File: config.mk
export PLATFORM = ihp-sg13g2
export DESIGN_NAME = muldiv_controller
export DESIGN_NICKNAME = d
export VERILOG_FILES = /design/src/rtl/muldiv_pkg.sv /design/src/rtl/muldiv_datapath.sv /design/src/rtl/muldiv_controller.sv
export SDC_FILE = /design/constraint.sdc
export NUM_CORES = 1
export LEC_CHECK = 0
export BUFFER_PORTS_ARGS = -buffer_cell sg13g2_buf_2
export CAP_MARGIN = 25
export CORE_MARGIN = 24
export CORE_UTILIZATION = 48
export CTS_CLUSTER_DIAMETER = 100
export DETAILED_ROUTE_END_ITERATION = 16
export HOLD_SLACK_MARGIN = 0.05
export PLACE_DENSITY = 0.67
export REMOVE_ABC_BUFFERS = 1
export SLEW_MARGIN = 20
export SYNTH_ARGS = -nofsm -noshare
export SYNTH_HDL_FRONTEND = slang
export SYNTH_SLANG_ARGS = --single-unit
export TNS_END_PERCENT = 5
File: constraint.sdc
create_clock -name Clk -period 8.75 [get_ports Clk]
set_clock_uncertainty 0.2 [all_clocks]
set_input_delay 0.4375 -clock Clk [delete_from_list [all_inputs] [get_ports Clk]]
set_output_delay 0.4375 -clock Clk [all_outputs]
set_load 0.05 [all_outputs]
File: src/rtl/muldiv_pkg.sv
// Shared definitions for the multi-cycle MIPS multiply/divide unit:
// operand width, iteration counter sizing, op and state encodings.
package muldiv_pkg;

  localparam int WIDTH = 32;
  localparam int CNT_W = $clog2(WIDTH) + 1;
  localparam logic [CNT_W-1:0] LAST_ITER = CNT_W'(WIDTH - 1);

  typedef enum logic [1:0] {
    OP_MULT  = 2'b00,
    OP_MULTU = 2'b01,
    OP_DIV   = 2'b10,
    OP_DIVU  = 2'b11
  } op_e;

  typedef enum logic [1:0] {
    ST_IDLE = 2'b00,
    ST_CALC = 2'b01,
    ST_FIX  = 2'b10
  } state_e;

  function automatic logic is_signed_op(input op_e op);
    return (op == OP_MULT) || (op == OP_DIV);
  endfunction

  function automatic logic is_div_op(input op_e op);
    return (op == OP_DIV) || (op == OP_DIVU);
  endfunction

  // Two's-complement magnitude; 0x80000000 maps to 2^31, which still fits unsigned.
  function automatic logic [WIDTH-1:0] magnitude(input logic [WIDTH-1:0] v, input logic neg);
    return neg ? (~v + 1'b1) : v;
  endfunction

endpackage

File: src/rtl/muldiv_datapath.sv
// Shift-add multiplier / restoring divider datapath. Holds the latched
// operands, the shared {upper/remainder, lower/quotient} shift registers,
// one 33-bit adder/subtractor and the final sign correction.
module muldiv_datapath
  import muldiv_pkg::*;
(
  input  logic             i_clk,
  input  logic             i_rst,
  input  logic             i_load,
  input  logic             i_iter,
  input  logic [1:0]       i_op,
  input  logic [WIDTH-1:0] i_a,
  input  logic [WIDTH-1:0] i_b,
  output logic [WIDTH-1:0] o_hi,
  output logic [WIDTH-1:0] o_lo
);

  op_e              r_op;
  logic             r_neg_a;
  logic             r_neg_b;
  logic             r_b_zero;
  logic [WIDTH-1:0] r_orig_a;
  logic [WIDTH-1:0] r_operand;  // |A| (multiplicand) or |B| (divisor)
  logic [WIDTH:0]   r_hi;       // product upper half or 33-bit remainder
  logic [WIDTH-1:0] r_lo;       // product lower half or quotient

  logic             w_is_div;
  logic             w_sgn_a;
  logic             w_sgn_b;
  logic [WIDTH-1:0] w_mag_a;
  logic [WIDTH-1:0] w_mag_b;
  logic [WIDTH:0]   w_rem_sh;
  logic [WIDTH:0]   w_addsub;
  logic [2*WIDTH-1:0] w_prod;

  assign w_is_div = is_div_op(r_op);
  assign w_sgn_a  = is_signed_op(op_e'(i_op)) & i_a[WIDTH-1];
  assign w_sgn_b  = is_signed_op(op_e'(i_op)) & i_b[WIDTH-1];
  assign w_mag_a  = magnitude(i_a, w_sgn_a);
  assign w_mag_b  = magnitude(i_b, w_sgn_b);

  // Divide: remainder shifted left with the next dividend bit. Since the
  // remainder stays below the divisor, bit 32 of the difference is set
  // exactly when the trial subtraction goes negative.
  assign w_rem_sh = {r_hi[WIDTH-1:0], r_lo[WIDTH-1]};
  assign w_addsub = w_is_div
                  ? (w_rem_sh - {1'b0, r_operand})
                  : ({1'b0, r_hi[WIDTH-1:0]} + (r_lo[0] ? {1'b0, r_operand} : '0));

  // Operand latch on load, one shift-add or restoring-divide step per iterate.
  always_ff @(posedge i_clk) begin
    // NOTE: registers use non-blocking assignments so every flop samples pre-edge values.
    if (i_rst) begin
      r_op      <= OP_MULT;
      r_neg_a   <= 1'b0;
      r_neg_b   <= 1'b0;
      r_b_zero  <= 1'b0;
      r_orig_a  <= '0;
      r_operand <= '0;
      r_hi      <= '0;
      r_lo      <= '0;
    end else if (i_load) begin
      r_op      <= op_e'(i_op);
      r_neg_a   <= w_sgn_a;
      r_neg_b   <= w_sgn_b;
      r_b_zero  <= (i_b == '0);
      r_orig_a  <= i_a;
      r_hi      <= '0;
      if (is_div_op(op_e'(i_op))) begin
        r_operand <= w_mag_b;
        r_lo      <= w_mag_a;
      end else begin
        r_operand <= w_mag_a;
        r_lo      <= w_mag_b;
      end
    end else if (i_iter) begin
      if (w_is_div) begin
        if (!w_addsub[WIDTH]) begin
          r_hi <= w_addsub;
          r_lo <= {r_lo[WIDTH-2:0], 1'b1};
        end else begin
          r_hi <= w_rem_sh;
          r_lo <= {r_lo[WIDTH-2:0], 1'b0};
        end
      end else begin
        r_hi <= {1'b0, w_addsub[WIDTH:1]};
        r_lo <= {w_addsub[0], r_lo[WIDTH-1:1]};
      end
    end
  end

  assign w_prod = {r_hi[WIDTH-1:0], r_lo};

  // Sign correction and divide-by-zero override for HI/LO writeback.
  always_comb begin
    // NOTE: every output gets a default first so no path can infer a latch.
    o_hi = w_prod[2*WIDTH-1:WIDTH];
    o_lo = w_prod[WIDTH-1:0];
    if (w_is_div) begin
      if (r_b_zero) begin
        o_hi = r_orig_a;
        o_lo = '1;
      end else begin
        o_lo = (r_neg_a ^ r_neg_b) ? (~r_lo + 1'b1) : r_lo;
        o_hi = r_neg_a ? (~r_hi[WIDTH-1:0] + 1'b1) : r_hi[WIDTH-1:0];
      end
    end else if (r_neg_a ^ r_neg_b) begin
      {o_hi, o_lo} = ~w_prod + 1'b1;
    end
  end

endmodule

File: src/rtl/muldiv_controller.sv
// MIPS MULT/MULTU/DIV/DIVU sequencer: IDLE -> CALC (32 iterations) -> FIX,
// owns the HI/LO architectural registers and handles MTHI/MTLO writes.
module muldiv_controller
  import muldiv_pkg::*;
(
  input  logic             Clk,
  input  logic             Reset,
  input  logic             Start,
  input  logic [1:0]       Op,
  input  logic [WIDTH-1:0] A,
  input  logic [WIDTH-1:0] B,
  input  logic             WriteHi,
  input  logic             WriteLo,
  input  logic [WIDTH-1:0] WriteData,
  output logic             Busy,
  output logic             Done,
  output logic [WIDTH-1:0] HI,
  output logic [WIDTH-1:0] LO
);

  state_e           r_state;
  state_e           w_next;
  logic [CNT_W-1:0] r_cnt;
  logic [WIDTH-1:0] r_hi;
  logic [WIDTH-1:0] r_lo;
  logic             r_done;
  logic             w_load;
  logic             w_iter;
  logic             w_fix;
  logic             w_idle;
  logic [WIDTH-1:0] w_dp_hi;
  logic [WIDTH-1:0] w_dp_lo;

  muldiv_datapath u_datapath (
    .i_clk  (Clk),
    .i_rst  (Reset),
    .i_load (w_load),
    .i_iter (w_iter),
    .i_op   (Op),
    .i_a    (A),
    .i_b    (B),
    .o_hi   (w_dp_hi),
    .o_lo   (w_dp_lo)
  );

  // State register.
  always_ff @(posedge Clk) begin
    if (Reset) r_state <= ST_IDLE;
    else       r_state <= w_next;
  end

  // Next-state and datapath control.
  always_comb begin
    w_next = r_state;
    w_load = 1'b0;
    w_iter = 1'b0;
    w_fix  = 1'b0;
    unique case (r_state)
      ST_IDLE: begin
        if (Start) begin
          w_load = 1'b1;
          w_next = ST_CALC;
        end
      end
      ST_CALC: begin
        w_iter = 1'b1;
        if (r_cnt == LAST_ITER) w_next = ST_FIX;
      end
      ST_FIX: begin
        w_fix  = 1'b1;
        w_next = ST_IDLE;
      end
      default: w_next = ST_IDLE;
    endcase
  end

  assign w_idle = (r_state == ST_IDLE);

  // Iteration counter: cleared on accept, advanced each CALC cycle.
  always_ff @(posedge Clk) begin
    if (Reset)       r_cnt <= '0;
    else if (w_load) r_cnt <= '0;
    else if (w_iter) r_cnt <= r_cnt + 1'b1;
  end

  // HI/LO: operation writeback wins; MTHI/MTLO only when idle and no Start.
  always_ff @(posedge Clk) begin
    if (Reset) begin
      r_hi <= '0;
      r_lo <= '0;
    end else if (w_fix) begin
      r_hi <= w_dp_hi;
      r_lo <= w_dp_lo;
    end else if (w_idle && !Start) begin
      if (WriteHi) r_hi <= WriteData;
      if (WriteLo) r_lo <= WriteData;
    end
  end

  // Done pulses for the single cycle following writeback.
  always_ff @(posedge Clk) begin
    if (Reset) r_done <= 1'b0;
    else       r_done <= w_fix;
  end

  assign Busy = !w_idle;
  assign Done = r_done;
  assign HI   = r_hi;
  assign LO   = r_lo;

endmodule
==> results of run 1 <==
-- state kept, by name, indices dropped and copies added, names as in the netlist --
| register | count |
|---|---|
| HI | 32 |
| LO | 32 |
| u_datapath.r_hi | 32 |
| u_datapath.r_lo | 32 |
| u_datapath.r_operand | 32 |
| u_datapath.r_orig_a | 32 |
| r_cnt | 6 |
| r_state | 2 |
| Done | 1 |
| u_datapath.r_b_zero | 1 |
| u_datapath.r_neg_a | 1 |
| u_datapath.r_neg_b | 1 |
| u_datapath.r_op | 1 |
-- final cells by class --
class / instances / area, um^2
clock inverters: 6 / 41.7
flip-flops and latches: 205 / 10000
inverters: 123 / 680
clock buffers: 33 / 1390
repair buffers: 439 / 3490
tie cells: 205 / 1490
multi-input cells: 2165 / 21200
fillers: 4311 / 33200
-- worst min path at each step --
stage / slack, ns / from / endpoint / cells after the start
global placement: 0.08 / u_datapath.r_operand[6]$_SDFFE_PP0P_ / u_datapath.r_operand[6]$_SDFFE_PP0P_ / 2
detailed placement: 0.09 / u_datapath.r_operand[6]$_SDFFE_PP0P_ / u_datapath.r_operand[6]$_SDFFE_PP0P_ / 2
finish: 0.09 / u_datapath.r_operand[6]$_SDFFE_PP0P_ / u_datapath.r_operand[6]$_SDFFE_PP0P_ / 2
CTS: 0.08 / A[29] / u_datapath.r_orig_a[29]$_SDFFE_PP0P_ / 3
global route: 0.08 / A[29] / u_datapath.r_orig_a[29]$_SDFFE_PP0P_ / 3
floorplan: 0.07 / u_datapath.r_orig_a[10]$_SDFFE_PP0P_ / u_datapath.r_orig_a[10]$_SDFFE_PP0P_ / 2
-- worst max-delay path, stage by stage, from the launching register on --
cell	delay, ns
dfrbpq_1	0.25
buf_1	0.25
buf_1	0.20
buf_1	0.20
buf_1	0.18
buf_1	0.17
a21oi_1	0.06
nor3_1	0.13
nor2b_1	0.18
nand2_1	0.09
nor4_1	0.28
o21ai_1	0.17
a221oi_1	0.23
nor2_1	0.13
a221oi_1	0.24
nor2_1	0.22
buf_1	0.21
nand3b_1	0.09
xnor2_1	0.09
a221oi_1	0.17
-- power by group through the flow --
| stage | clock network (W) | logic (W) | registers (W) |
|---|---|---|---|
| after detailed placement | 0 | 0.000581 | 0.00138 |
| after global routing | 0.000851 | 0.000652 | 0.00138 |
| after CTS | 0.000815 | 0.000585 | 0.00137 |
| after global placement | 0 | 0.000573 | 0.00138 |
| after floorplan | 0 | 0.000350 | 0.00141 |
| final | 0.000814 | 0.000597 | 0.00137 |
-- synthesized netlist by cell type, drive strengths merged, types with 58 or more instances --
master	count	area share
buf	365	0.091
nand2	365	0.075
a21oi	339	0.088
o21ai	304	0.079
nor2	280	0.058
dfrbpq	205	0.29
xnor2	196	0.081
inv	123	0.019
a221oi	82	0.034
nor3	78	0.021
nand2b	69	0.018
nand3	65	0.017
nor2b	62	0.016
xor2	58	0.024
-- cell families after synthesis --
logic type             Yosys count  synth area share
AO/OA/AOI/OAI                  798             0.224
other                            1          0.000207
multiplexers                    29            0.0150
XOR/XNOR                       254             0.105
AND/OR/NAND/NOR               1084             0.259
buffers and inverters          489             0.111
flip-flops                     205             0.286
-- metal layers --
layer   part of all wire  global-route usage  up-vias  routed length (um)
Metal1                 -                   -    10200                   -
Metal2              0.49               0.293     9682               46800
Metal3              0.44               0.191      951               42400
Metal4             0.072             0.00602       18                6970
Metal5            0.0013                   0        -                 124
-- metrics by stage --
step | util | worst slack, ns
after floorplan | - | 4.62
after global placement | 0.516 | 5.08
after detailed placement | 0.516 | 4.95
after CTS | 0.536 | 4.94
after global routing | 0.536 | 4.52
final | 0.536 | 4.87
-- placed cells by master (no fill, tap or decap), types with 6 or more instances in the layout --
cell type / instances
or2_1: 20
a22oi_1: 46
inv_2: 8
a221oi_1: 82
nand2b_1: 69
nand3b_1: 10
or3_1: 13
buf_1: 271
a21oi_1: 337
dfrbpq_1: 205
xnor2_1: 196
buf_16: 28
mux2_1: 29
a21o_1: 27
nor3_1: 76
and2_1: 43
nor4_1: 30
nand3_1: 65
buf_2: 168
inv_1: 120
nor4_2: 10
xor2_1: 58
and3_1: 6
o21ai_1: 304
nor2b_1: 60
or4_1: 8
nor2_1: 279
nand4_1: 20
tiehi: 205
nand2_1: 365
==> impl_metrics.prom, run 1 <==
# TYPE chip_impl_metric gauge
chip_impl_metric{name="dr_total_vias",unit=""} 20800
chip_impl_metric{name="dr.first_iter.drc_count",unit=""} 1571
chip_impl_metric{name="die_y",unit="um"} 319
chip_impl_info{name="rr_endpoint",value="u_datapath.r_hi[8]$_SDFFE_PP0P_"} 1
chip_impl_metric{name="die_w",unit="um"} 319
chip_impl_metric{name="relative_area_change_from_synthesis_to_final_layout",unit="%"} 9.04
chip_impl_metric{name="setup-violations-final",unit=""} 0
chip_impl_metric{name="synth-seq-cells",unit=""} 205
chip_impl_metric{name="fin_crit_sh",unit=""} 0.443
chip_impl_metric{name="hold_violations",unit=""} 0
chip_impl_metric{name="cts_post_setup_buffers_inserted",unit=""} 0
chip_impl_info{name="crit_path_end_kind",value="flop"} 1
chip_impl_metric{name="die_footprint",unit="um^2"} 101000
chip_impl_metric{name="final_area",unit="um^2"} 38300
chip_impl_metric{name="finalNonFillerCells",unit=""} 3176
chip_impl_metric{name="irDropWorstVdd",unit="mV"} 5.16
chip_impl_metric{name="io_buffers",unit=""} 168
chip_impl_info{name="rsz_0062_raised_after_global_routing",value="false"} 1
chip_impl_metric{name="inserted_diodes",unit=""} 0
chip_impl_metric{name="dp.cells",unit=""} 3137
chip_impl_info{name="cp-endpoint",value="u_datapath.r_hi[8]$_SDFFE_PP0P_"} 1
chip_impl_metric{name="mappedNetlistArea",unit="um^2"} 35100
chip_impl_metric{name="intPower",unit="W"} 0.00205
chip_impl_metric{name="cts_made_buffers",unit=""} 32
chip_impl_metric{name="grt_pass1_wl",unit="mm"} 144
chip_impl_metric{name="initial_core_util",unit=""} 0.491
chip_impl_info{name="crit_path_start_kind",value="flop"} 1
chip_impl_info{name="synth_top_flop_cell",value="dfrbpq_1"} 1
chip_impl_metric{name="first_global_vias",unit=""} 20000
chip_impl_metric{name="cts.reportedPaths.clkPinSlew",unit="ns"} 0.03
chip_impl_info{name="cts_tree",value="done"} 1
chip_impl_info{name="timing.critical_path.from",value="u_datapath.r_lo[0]$_SDFFE_PP0P_"} 1
chip_impl_metric{name="remaining_drc_errors",unit=""} 0
chip_impl_metric{name="max_fanout_on_critical_path",unit=""} 8
chip_impl_metric{name="cts_sinks",unit=""} 205
chip_impl_metric{name="ctsLongestPathBuffers",unit=""} 3
chip_impl_metric{name="post_synth_inst_count",unit=""} 2860
chip_impl_metric{name="sequentialPowerShare",unit=""} 0.494
chip_impl_info{name="critical_path_class",value="reg -> reg"} 1
chip_impl_metric{name="period_needed",unit="ns"} 3.88
chip_impl_metric{name="fanout_violations",unit=""} 0
chip_impl_info{name="timing.rr.start",value="u_datapath.r_lo[0]$_SDFFE_PP0P_"} 1
chip_impl_metric{name="synth-warning-count",unit=""} 1
chip_impl_metric{name="worst-slew-pin-transition",unit="ns"} 0.635
chip_impl_metric{name="clock_latency_at_the_later_pin_of_the_worst_skew_pair",unit="ns"} 0.32
chip_impl_metric{name="fin_worst_hold_slack",unit="ns"} 0.0941
chip_impl_metric{name="io_pins",unit=""} 169
chip_impl_metric{name="firstDrtPassIters",unit=""} 6
chip_impl_metric{name="max-cap-violations",unit=""} 0
chip_impl_metric{name="wl",unit="mm"} 96.3
chip_impl_info{name="hp-class",value="reg -> reg"} 1
chip_impl_metric{name="gp_congestion",unit=""} 0.558
chip_impl_metric{name="worstPathRequired",unit="ns"} 8.72
chip_impl_metric{name="finalSetupTns",unit="ns"} 0
chip_impl_info{name="outcome",value="finished, final reports clean"} 1
chip_impl_metric{name="floorplan.tapcells",unit=""} 0
chip_impl_metric{name="pin_count_of_the_biggest_net_entering_global_routing",unit=""} 9
chip_impl_metric{name="hpwl_after_detailed_placement",unit="mm"} 79.2
chip_impl_metric{name="power_switching",unit="W"} 0.000732
chip_impl_metric{name="timing_limited_maximum_frequency",unit="MHz"} 258
chip_impl_metric{name="slew_viol_final",unit=""} 0
chip_impl_metric{name="placement.cell_area",unit="um^2"} 36900
chip_impl_metric{name="synth_seq_area_share",unit=""} 0.286
chip_impl_metric{name="cts_stage_hold_buffer_count",unit=""} 0
chip_impl_metric{name="num-nets-final",unit=""} 3274
chip_impl_metric{name="synth.lib_cells_used.distinct",unit=""} 38
chip_impl_metric{name="power_switching_share",unit=""} 0.263
chip_impl_metric{name="power.share.clock",unit=""} 0.292
chip_impl_metric{name="synth.avg_cell_area",unit="um^2"} 12.3
chip_impl_metric{name="grt.total_usage",unit=""} 0.120
chip_impl_metric{name="power_leakage",unit="nW"} 2210
chip_impl_metric{name="global_route.overflow_total",unit=""} 0
chip_impl_metric{name="core_area",unit="um^2"} 71500
chip_impl_metric{name="pwr_density_cell",unit="nW/um^2"} 72.7
chip_impl_metric{name="combPwrFrac",unit=""} 0.214
chip_impl_metric{name="rrSetupSlack",unit="ns"} 4.87
chip_impl_metric{name="power.total",unit="W"} 0.00279
chip_impl_info{name="clk_root_buffer_cell",value="buf_8"} 1
chip_impl_metric{name="timing.slew.headroom",unit=""} 0.747
chip_impl_metric{name="avgRoutedWirePerCell",unit="um"} 30.3
chip_impl_metric{name="drt_via_density",unit=""} 6.55
chip_impl_metric{name="timing.reg2reg.worst_path_depth",unit=""} 19
chip_impl_metric{name="rows",unit=""} 70
chip_impl_metric{name="post_cts_resized",unit=""} 0
chip_impl_metric{name="drive_gt1_frac",unit=""} 0.0715
chip_impl_metric{name="cts.htree.levels",unit=""} 2
chip_impl_metric{name="final_antenna_net_count",unit=""} 0
chip_impl_metric{name="grt_antenna_before_repair",unit=""} 0
chip_impl_metric{name="cp_data_arrival_time",unit="ns"} 3.85
Note: power is estimated with default switching activity, not from simulation.
==> inputs of run 2 (changes only) <==
Clock period 8.75 ns to 4.1 ns, I/O delays scaled along.
==> run 2 against run 1 <==
Effect of this change:
- power up 120%
- largest power group unchanged
- critical path depth down 3
- sequential power up 110%
- clock power up 130%
- sequential share of layout area down 0.98 points
- cell count up 2.9%
- worst setup slack worse by 4.6 ns
- flip-flop and latch count unchanged
- critical endpoint is now u_datapath.r_hi[4]$_SDFFE_PP0P_
- clock-buffer cell count up 4
==> impl_metrics.prom, run 2 (synthesis results as in run 1) <==
# TYPE chip_impl_metric gauge
chip_impl_info{name="outcome",value="finished, final reports clean"} 1
chip_impl_metric{name="die_footprint",unit="um^2"} 101000
chip_impl_metric{name="io_buffers",unit=""} 168
chip_impl_metric{name="inserted_diodes",unit=""} 0
chip_impl_metric{name="hpwl_after_detailed_placement",unit="mm"} 81.2
chip_impl_metric{name="fillers",unit=""} 4174
chip_impl_info{name="layout_common_cells",value="nand2_1 (365), a21oi_1 (337), o21ai_1 (304), buf_1 (281), nor2_1 (279)"} 1
chip_impl_metric{name="avgRoutedWirePerCell",unit="um"} 30.5
chip_impl_metric{name="wl_metal2",unit="mm"} 47.3
chip_impl_metric{name="timing.slew.headroom",unit=""} 0.741
chip_impl_metric{name="relative_area_change_from_synthesis_to_final_layout",unit="%"} 13.3
chip_impl_metric{name="cts_made_buffers",unit=""} 33
chip_impl_metric{name="dp.cells",unit=""} 3150
chip_impl_metric{name="multiInputGateArea",unit="um^2"} 21200
chip_impl_metric{name="setup-violations-final",unit=""} 0
chip_impl_metric{name="cp_data_arrival_time",unit="ns"} 3.79
chip_impl_metric{name="power_switching",unit="W"} 0.00158
chip_impl_info{name="cts_tree",value="done"} 1
chip_impl_metric{name="pwr_density_cell",unit="nW/um^2"} 153
chip_impl_metric{name="combPwrFrac",unit=""} 0.218
chip_impl_metric{name="die_y",unit="um"} 319
chip_impl_metric{name="post-route-util",unit=""} 0.556
chip_impl_metric{name="timing_limited_maximum_frequency",unit="MHz"} 260
chip_impl_metric{name="period_needed",unit="ns"} 3.84
chip_impl_metric{name="num-nets-final",unit=""} 3366
chip_impl_metric{name="ctsLongestPathBuffers",unit=""} 3
chip_impl_metric{name="core_area",unit="um^2"} 71500
chip_impl_metric{name="timing.reg2reg.worst_path_depth",unit=""} 16
chip_impl_metric{name="slew_viol_final",unit=""} 0
chip_impl_metric{name="dr.first_iter.drc_count",unit=""} 1629
chip_impl_metric{name="grt_pass1_wl",unit="mm"} 147
chip_impl_metric{name="grt.total_usage",unit=""} 0.123
chip_impl_metric{name="dr_total_vias",unit=""} 21500
chip_impl_info{name="rsz_0062_raised_after_global_routing",value="false"} 1
chip_impl_metric{name="min_delay_path_depth",unit=""} 6
chip_impl_info{name="critical_path_class",value="reg -> reg"} 1
chip_impl_metric{name="sequentialPowerShare",unit=""} 0.480
chip_impl_metric{name="power_switching_share",unit=""} 0.259
chip_impl_metric{name="global_route.overflow_total",unit=""} 0
chip_impl_metric{name="cts_post_setup_buffers_inserted",unit=""} 0
chip_impl_metric{name="metal4RoutedLength",unit="mm"} 7.77
chip_impl_metric{name="wl_metal3",unit="mm"} 44.4
chip_impl_metric{name="hold_violations",unit=""} 0
chip_impl_metric{name="intPower",unit="W"} 0.00452
chip_impl_metric{name="max_fanout_on_critical_path",unit=""} 8
chip_impl_metric{name="fin_worst_hold_slack",unit="ns"} 0.0745
chip_impl_metric{name="max-cap-violations",unit=""} 0
chip_impl_metric{name="die_w",unit="um"} 319
chip_impl_metric{name="fanout_violations",unit=""} 0
chip_impl_metric{name="floorplan.tapcells",unit=""} 0
chip_impl_metric{name="wl",unit="mm"} 99.6
chip_impl_metric{name="worstPathRequired",unit="ns"} 4.05
chip_impl_metric{name="fin_crit_sh",unit=""} 0.937
chip_impl_metric{name="worst-slew-pin-transition",unit="ns"} 0.648
chip_impl_metric{name="clock_latency_at_the_later_pin_of_the_worst_skew_pair",unit="ns"} 0.33
chip_impl_metric{name="final_antenna_net_count",unit=""} 0
chip_impl_metric{name="rows",unit=""} 70
chip_impl_metric{name="cts_sinks",unit=""} 205
chip_impl_metric{name="pin_count_of_the_biggest_net_entering_global_routing",unit=""} 9
chip_impl_metric{name="drt_via_density",unit=""} 6.57
chip_impl_metric{name="gp_congestion",unit=""} 0.568
chip_impl_metric{name="power_leakage",unit="nW"} 2150
chip_impl_info{name="clk_root_buffer_cell",value="buf_8"} 1
chip_impl_metric{name="irDropWorstVdd",unit="mV"} 4.39
chip_impl_metric{name="power.share.clock",unit=""} 0.302
chip_impl_metric{name="cts.reportedPaths.clkPinSlew",unit="ns"} 0.03
chip_impl_metric{name="cts.htree.levels",unit=""} 2
chip_impl_metric{name="first_global_vias",unit=""} 20400
chip_impl_info{name="crit_path_start_kind",value="flop"} 1
chip_impl_metric{name="finalNonFillerCells",unit=""} 3268
chip_impl_metric{name="io_pins",unit=""} 169
chip_impl_metric{name="ff_latch_area",unit="um^2"} 10000
chip_impl_metric{name="firstDrtPassIters",unit=""} 5
chip_impl_info{name="hp-class",value="in -> reg"} 1
chip_impl_metric{name="drive_gt1_frac",unit=""} 0.0707
chip_impl_metric{name="power.total",unit="W"} 0.00610
chip_impl_info{name="crit_path_end_kind",value="flop"} 1
chip_impl_metric{name="remaining_drc_errors",unit=""} 0
chip_impl_metric{name="grt_antenna_before_repair",unit=""} 0
chip_impl_info{name="final_common_cell",value="nand2_1"} 1
chip_impl_metric{name="initial_core_util",unit=""} 0.491
==> run 2: cell count changes in the layout (fill, tap and decap cells not counted) <==
cell	before	now
buf_2	168	171
inv_4	1	0
buf_1	271	281
buf_8	5	7
inv_2	8	6
buf_16	28	30
dlygate4sd3_1	0	78
==> run 2: power groups by stage <==
| stage | sequential (W) | combinational, W | clock (W) |
|---|---|---|---|
| floorplan | 0.00301 | 0.000747 | 0 |
| global placement | 0.00295 | 0.00123 | 0 |
| finish | 0.00293 | 0.00133 | 0.00184 |
| global route | 0.00294 | 0.00145 | 0.00192 |
| CTS | 0.00293 | 0.00130 | 0.00184 |
| detailed placement | 0.00295 | 0.00125 | 0 |
==> run 2: path summary, 6_finish.rpt <==
check	start	to	slack [ns]
min reg2reg	u_datapath.r_orig_a[2]$_SDFFE_PP0P_	u_datapath.r_orig_a[2]$_SDFFE_PP0P_	0.10
min	B[19]	u_datapath.r_lo[19]$_SDFFE_PP0P_	0.07
max reg2reg	u_datapath.r_hi[3]$_SDFFE_PP0P_	u_datapath.r_hi[4]$_SDFFE_PP0P_	0.26
max	u_datapath.r_hi[3]$_SDFFE_PP0P_	u_datapath.r_hi[4]$_SDFFE_PP0P_	0.26
==> run 2: cell type report <==
| cell class | count | share of cell area |
|---|---|---|
| multi-input cells | 2165 | 0.532 |
| flip-flops and latches | 205 | 0.252 |
| repair buffers | 530 | 0.122 |
| clock buffers | 37 | 0.0383 |
| tie cells | 205 | 0.0374 |
| inverters | 123 | 0.0171 |
| clock inverters | 3 | 0.000410 |
==> run 2: critical path, stage by stage (launching register included) <==
cell,delay [ns]
dfrbpq_1,0.21
buf_1,0.15
nand2b_1,0.09
o21ai_1,0.24
a221oi_1,0.17
o21ai_1,0.25
nand3b_1,0.16
nand3_1,0.14
a221oi_1,0.28
nand3_1,0.22
a22oi_1,0.18
o21ai_1,0.25
o21ai_1,0.35
buf_1,0.31
nand3_1,0.16
xnor2_1,0.13
a221oi_1,0.19
==> run 2: timing repair <==
action                                  in CTS  in global routing
endpoints found under the setup margin       0                  0
endpoints found under the hold margin      117                  0
hold buffers                                78                  0
gates resized for setup                      0                  0
==> run 2: layer usage <==
| metal | track usage | share of wire | up-vias |
|---|---|---|---|
| Metal1 | - | - | 10300 |
| Metal2 | 0.298 | 0.47 | 10100 |
| Metal3 | 0.197 | 0.45 | 1061 |
| Metal4 | 0.00577 | 0.078 | 25 |
| Metal5 | 0.0000335 | 0.0017 | - |
==> run 2: stage by stage <==
stage / instance area (um^2) / setup slack, ns / TNS, ns
after floorplan: 33400 / -0.0300 / -0.0300
after global placement: 37000 / 0.592 / 0
after detailed placement: 37000 / 0.433 / 0
after CTS: 39800 / 0.406 / 0
after global routing: 39800 / 0.0730 / 0
final: 39800 / 0.260 / 0
==> inputs of run 3 (changes only) <==
Clock period 4.1 ns to 3.7 ns, I/O delays scaled along.
==> run 3 against run 2 <==
Effect of this change:
- global-route usage is 0.23 points higher
- utilization up 0.21 points
- routed wire length rose by 0.75%
- first-iteration DRC count rose by 2.8%
- largest cell class unchanged
- non-clock buffer count is 21 higher
- critical endpoint is now u_datapath.r_operand[31]$_SDFFE_PP0P_
- cell count increased by 0.58%
- power grew 9.4%
- sequential share of layout area is 0.093 points lower
- flip-flop and latch count unchanged
- critical path type is now in -> reg
- combinational power is 11% higher
- via count up 0.40%
==> impl_metrics.prom, run 3 (synthesis results as in run 1) <==
# TYPE chip_impl_metric gauge
chip_impl_metric{name="timing.slew.headroom",unit=""} 0.769
chip_impl_info{name="hp-class",value="in -> reg"} 1
chip_impl_metric{name="worstPathRequired",unit="ns"} 3.72
chip_impl_metric{name="gp_congestion",unit=""} 0.570
chip_impl_metric{name="cts.reportedPaths.clkPinSlew",unit="ns"} 0.03
chip_impl_metric{name="global_route.overflow_total",unit=""} 0
chip_impl_metric{name="die_w",unit="um"} 319
chip_impl_metric{name="grt.total_usage",unit=""} 0.125
chip_impl_metric{name="floorplan.tapcells",unit=""} 0
chip_impl_metric{name="sequentialPowerShare",unit=""} 0.487
chip_impl_metric{name="power.total",unit="W"} 0.00667
chip_impl_metric{name="pwr_density_cell",unit="nW/um^2"} 167
chip_impl_metric{name="grt_antenna_before_repair",unit=""} 0
chip_impl_metric{name="intPower",unit="W"} 0.00490
chip_impl_metric{name="avgRoutedWirePerCell",unit="um"} 30.5
chip_impl_info{name="cell_chain_of_the_critical_path",value="dlygate4sd3_1, buf_2, or4_1, nor4_2, and4_1, nand4_1, buf_4, nor4_2, nand3b_1, nor4_1, nand2b_1, nor3_2, a21oi_1, nor2_1, a22oi_1, a21oi_1, dlygate4sd3_1"} 1
chip_impl_metric{name="grt_pass1_wl",unit="mm"} 150
chip_impl_metric{name="fin_crit_sh",unit=""} 0.945
chip_impl_metric{name="wl",unit="mm"} 100
chip_impl_metric{name="hold_violations",unit=""} 0
chip_impl_metric{name="setup_ws",unit="ns"} 0.204
chip_impl_metric{name="initial_core_util",unit=""} 0.491
chip_impl_info{name="timing.critical_path.slowest_stage_cell",value="dlygate4sd3_1"} 1
chip_impl_info{name="crit_path_end_kind",value="flop"} 1
chip_impl_metric{name="remaining_drc_errors",unit=""} 0
chip_impl_metric{name="fillers",unit=""} 4218
chip_impl_metric{name="slew_viol_final",unit=""} 0
chip_impl_metric{name="hpwl_after_detailed_placement",unit="mm"} 81.2
chip_impl_metric{name="cts_sinks",unit=""} 205
chip_impl_metric{name="die_footprint",unit="um^2"} 101000
chip_impl_metric{name="core_area",unit="um^2"} 71500
chip_impl_metric{name="inserted_diodes",unit=""} 0
chip_impl_metric{name="drive_gt1_frac",unit=""} 0.0712
chip_impl_metric{name="pin_count_of_the_biggest_net_entering_global_routing",unit=""} 9
chip_impl_metric{name="post-route-util",unit=""} 0.559
chip_impl_metric{name="ctsLongestPathBuffers",unit=""} 3
chip_impl_metric{name="preCtsSetupSlack",unit="ns"} 0.267
chip_impl_info{name="critical_path_class",value="in -> reg"} 1
chip_impl_metric{name="cts_made_buffers",unit=""} 32
chip_impl_metric{name="max_fanout_on_critical_path",unit=""} 6
chip_impl_info{name="worst_hold_startpoint",value="B[16]"} 1
chip_impl_metric{name="dr.first_iter.drc_count",unit=""} 1674
chip_impl_info{name="timing.critical_path.from",value="A[0]"} 1
chip_impl_info{name="rsz_0062_raised_after_global_routing",value="false"} 1
chip_impl_metric{name="max-cap-violations",unit=""} 0
chip_impl_metric{name="first_global_vias",unit=""} 20600
chip_impl_metric{name="firstDrtPassIters",unit=""} 5
chip_impl_metric{name="power_switching",unit="W"} 0.00177
chip_impl_metric{name="drt_via_density",unit=""} 6.56
chip_impl_metric{name="rows",unit=""} 70
chip_impl_info{name="layout_common_cells",value="nand2_1 (365), a21oi_1 (337), o21ai_1 (304), buf_1 (288), nor2_1 (279)"} 1
chip_impl_metric{name="io_pins",unit=""} 169
chip_impl_metric{name="cp_slowest_stage_delay",unit="ns"} 0.38
chip_impl_metric{name="fanout_violations",unit=""} 0
chip_impl_metric{name="cp_data_arrival_time",unit="ns"} 3.52
chip_impl_info{name="final_common_cell",value="nand2_1"} 1
chip_impl_metric{name="irDropWorstVdd",unit="mV"} 3.81
chip_impl_info{name="clk_root_buffer_cell",value="buf_8"} 1
chip_impl_info{name="cts_tree",value="done"} 1
chip_impl_metric{name="power_switching_share",unit=""} 0.265
chip_impl_metric{name="final_antenna_net_count",unit=""} 0
chip_impl_metric{name="power.share.clock",unit=""} 0.291
chip_impl_metric{name="num-nets-final",unit=""} 3386
chip_impl_metric{name="dr_total_vias",unit=""} 21600
chip_impl_info{name="outcome",value="finished, final reports clean"} 1
chip_impl_info{name="crit_path_start_kind",value="input pin"} 1
chip_impl_metric{name="setup-violations-final",unit=""} 0
chip_impl_metric{name="timing_limited_maximum_frequency",unit="MHz"} 286
chip_impl_metric{name="io_buffers",unit=""} 168
chip_impl_metric{name="power_leakage",unit="nW"} 2140
chip_impl_metric{name="worst-slew-pin-transition",unit="ns"} 0.579
chip_impl_info{name="timing.rr.start",value="u_datapath.r_operand[5]$_SDFFE_PP0P_"} 1
chip_impl_metric{name="clock_latency_at_the_later_pin_of_the_worst_skew_pair",unit="ns"} 0.34
chip_impl_metric{name="combPwrFrac",unit=""} 0.222
chip_impl_metric{name="relative_area_change_from_synthesis_to_final_layout",unit="%"} 13.7
chip_impl_metric{name="period_needed",unit="ns"} 3.50
chip_impl_metric{name="die_y",unit="um"} 319
chip_impl_metric{name="cts.htree.levels",unit=""} 2
## run 3: area by class of cell
| cell class | instances | area (um^2) | area share |
|---|---|---|---|
| clock inverter | 5 | 38.1 | 0.000954 |
| tie | 205 | 1490 | 0.0373 |
| multi-input combinational | 2165 | 21200 | 0.530 |
| inverter | 123 | 680 | 0.0170 |
| clock buffer | 33 | 1390 | 0.0348 |
| timing repair buffer | 551 | 5130 | 0.128 |
| sequential | 205 | 10000 | 0.251 |
## run 3: critical path, delay by kind of cell
kind | cells | cell delay, ns
buf+inv | 4 | 0.99
simple gates | 10 | 2.09
compound gates | 3 | 0.26
## run 3: worst paths after layout
kind,to,slack (ns),cells past startpoint
setup reg to reg,u_datapath.r_hi[12]$_SDFFE_PP0P_,0.25,15
hold / removal,u_datapath.r_lo[16]$_SDFFE_PP0P_,0.08,6
hold reg to reg,u_datapath.r_operand[25]$_SDFFE_PP0P_,0.10,2
setup / recovery,u_datapath.r_operand[31]$_SDFFE_PP0P_,0.20,17
## run 3: what timing repair did
item,CTS,global route
hold buffers,87,0
endpoints found under the setup margin,0,9
setup buffers,0,5
gates resized for setup,0,2
hold endpoints to repair,128,0
## run 3: through the flow
stage / std cells / TNS [ns] / area, um^2 / hold slack [ns]
after floorplan: 2698 / -3.63 / 33400 / 0.0377
after CTS: 3282 / 0 / 39900 / 0.0510
after detailed placement: 3157 / 0 / 37000 / 0.0907
after global routing: 3287 / 0 / 39900 / 0.0576
final: 3287 / 0 / 39900 / 0.0825
after global placement: 3157 / 0 / 37000 / 0.0857
## run 3: metal layers
metal	GRT usage	up-vias	wire (um)
Metal1	-	10400	-
Metal2	0.304	9999	47200
Metal3	0.198	1174	44000
Metal4	0.00946	23	8990
Metal5	0	-	185
## run 3: power by group through the flow
| stage | Sequential, W | Combinational [W] | Clock, W |
|---|---|---|---|
| 2_1_floorplan | 0.00333 | 0.000828 | 0 |
| 3_3_place_gp | 0.00327 | 0.00136 | 0 |
| 3_5_place_dp | 0.00327 | 0.00139 | 0 |
| 4_1_cts | 0.00325 | 0.00145 | 0.00194 |
| 5_1_grt | 0.00326 | 0.00161 | 0.00203 |
| 6_report | 0.00325 | 0.00148 | 0.00194 |
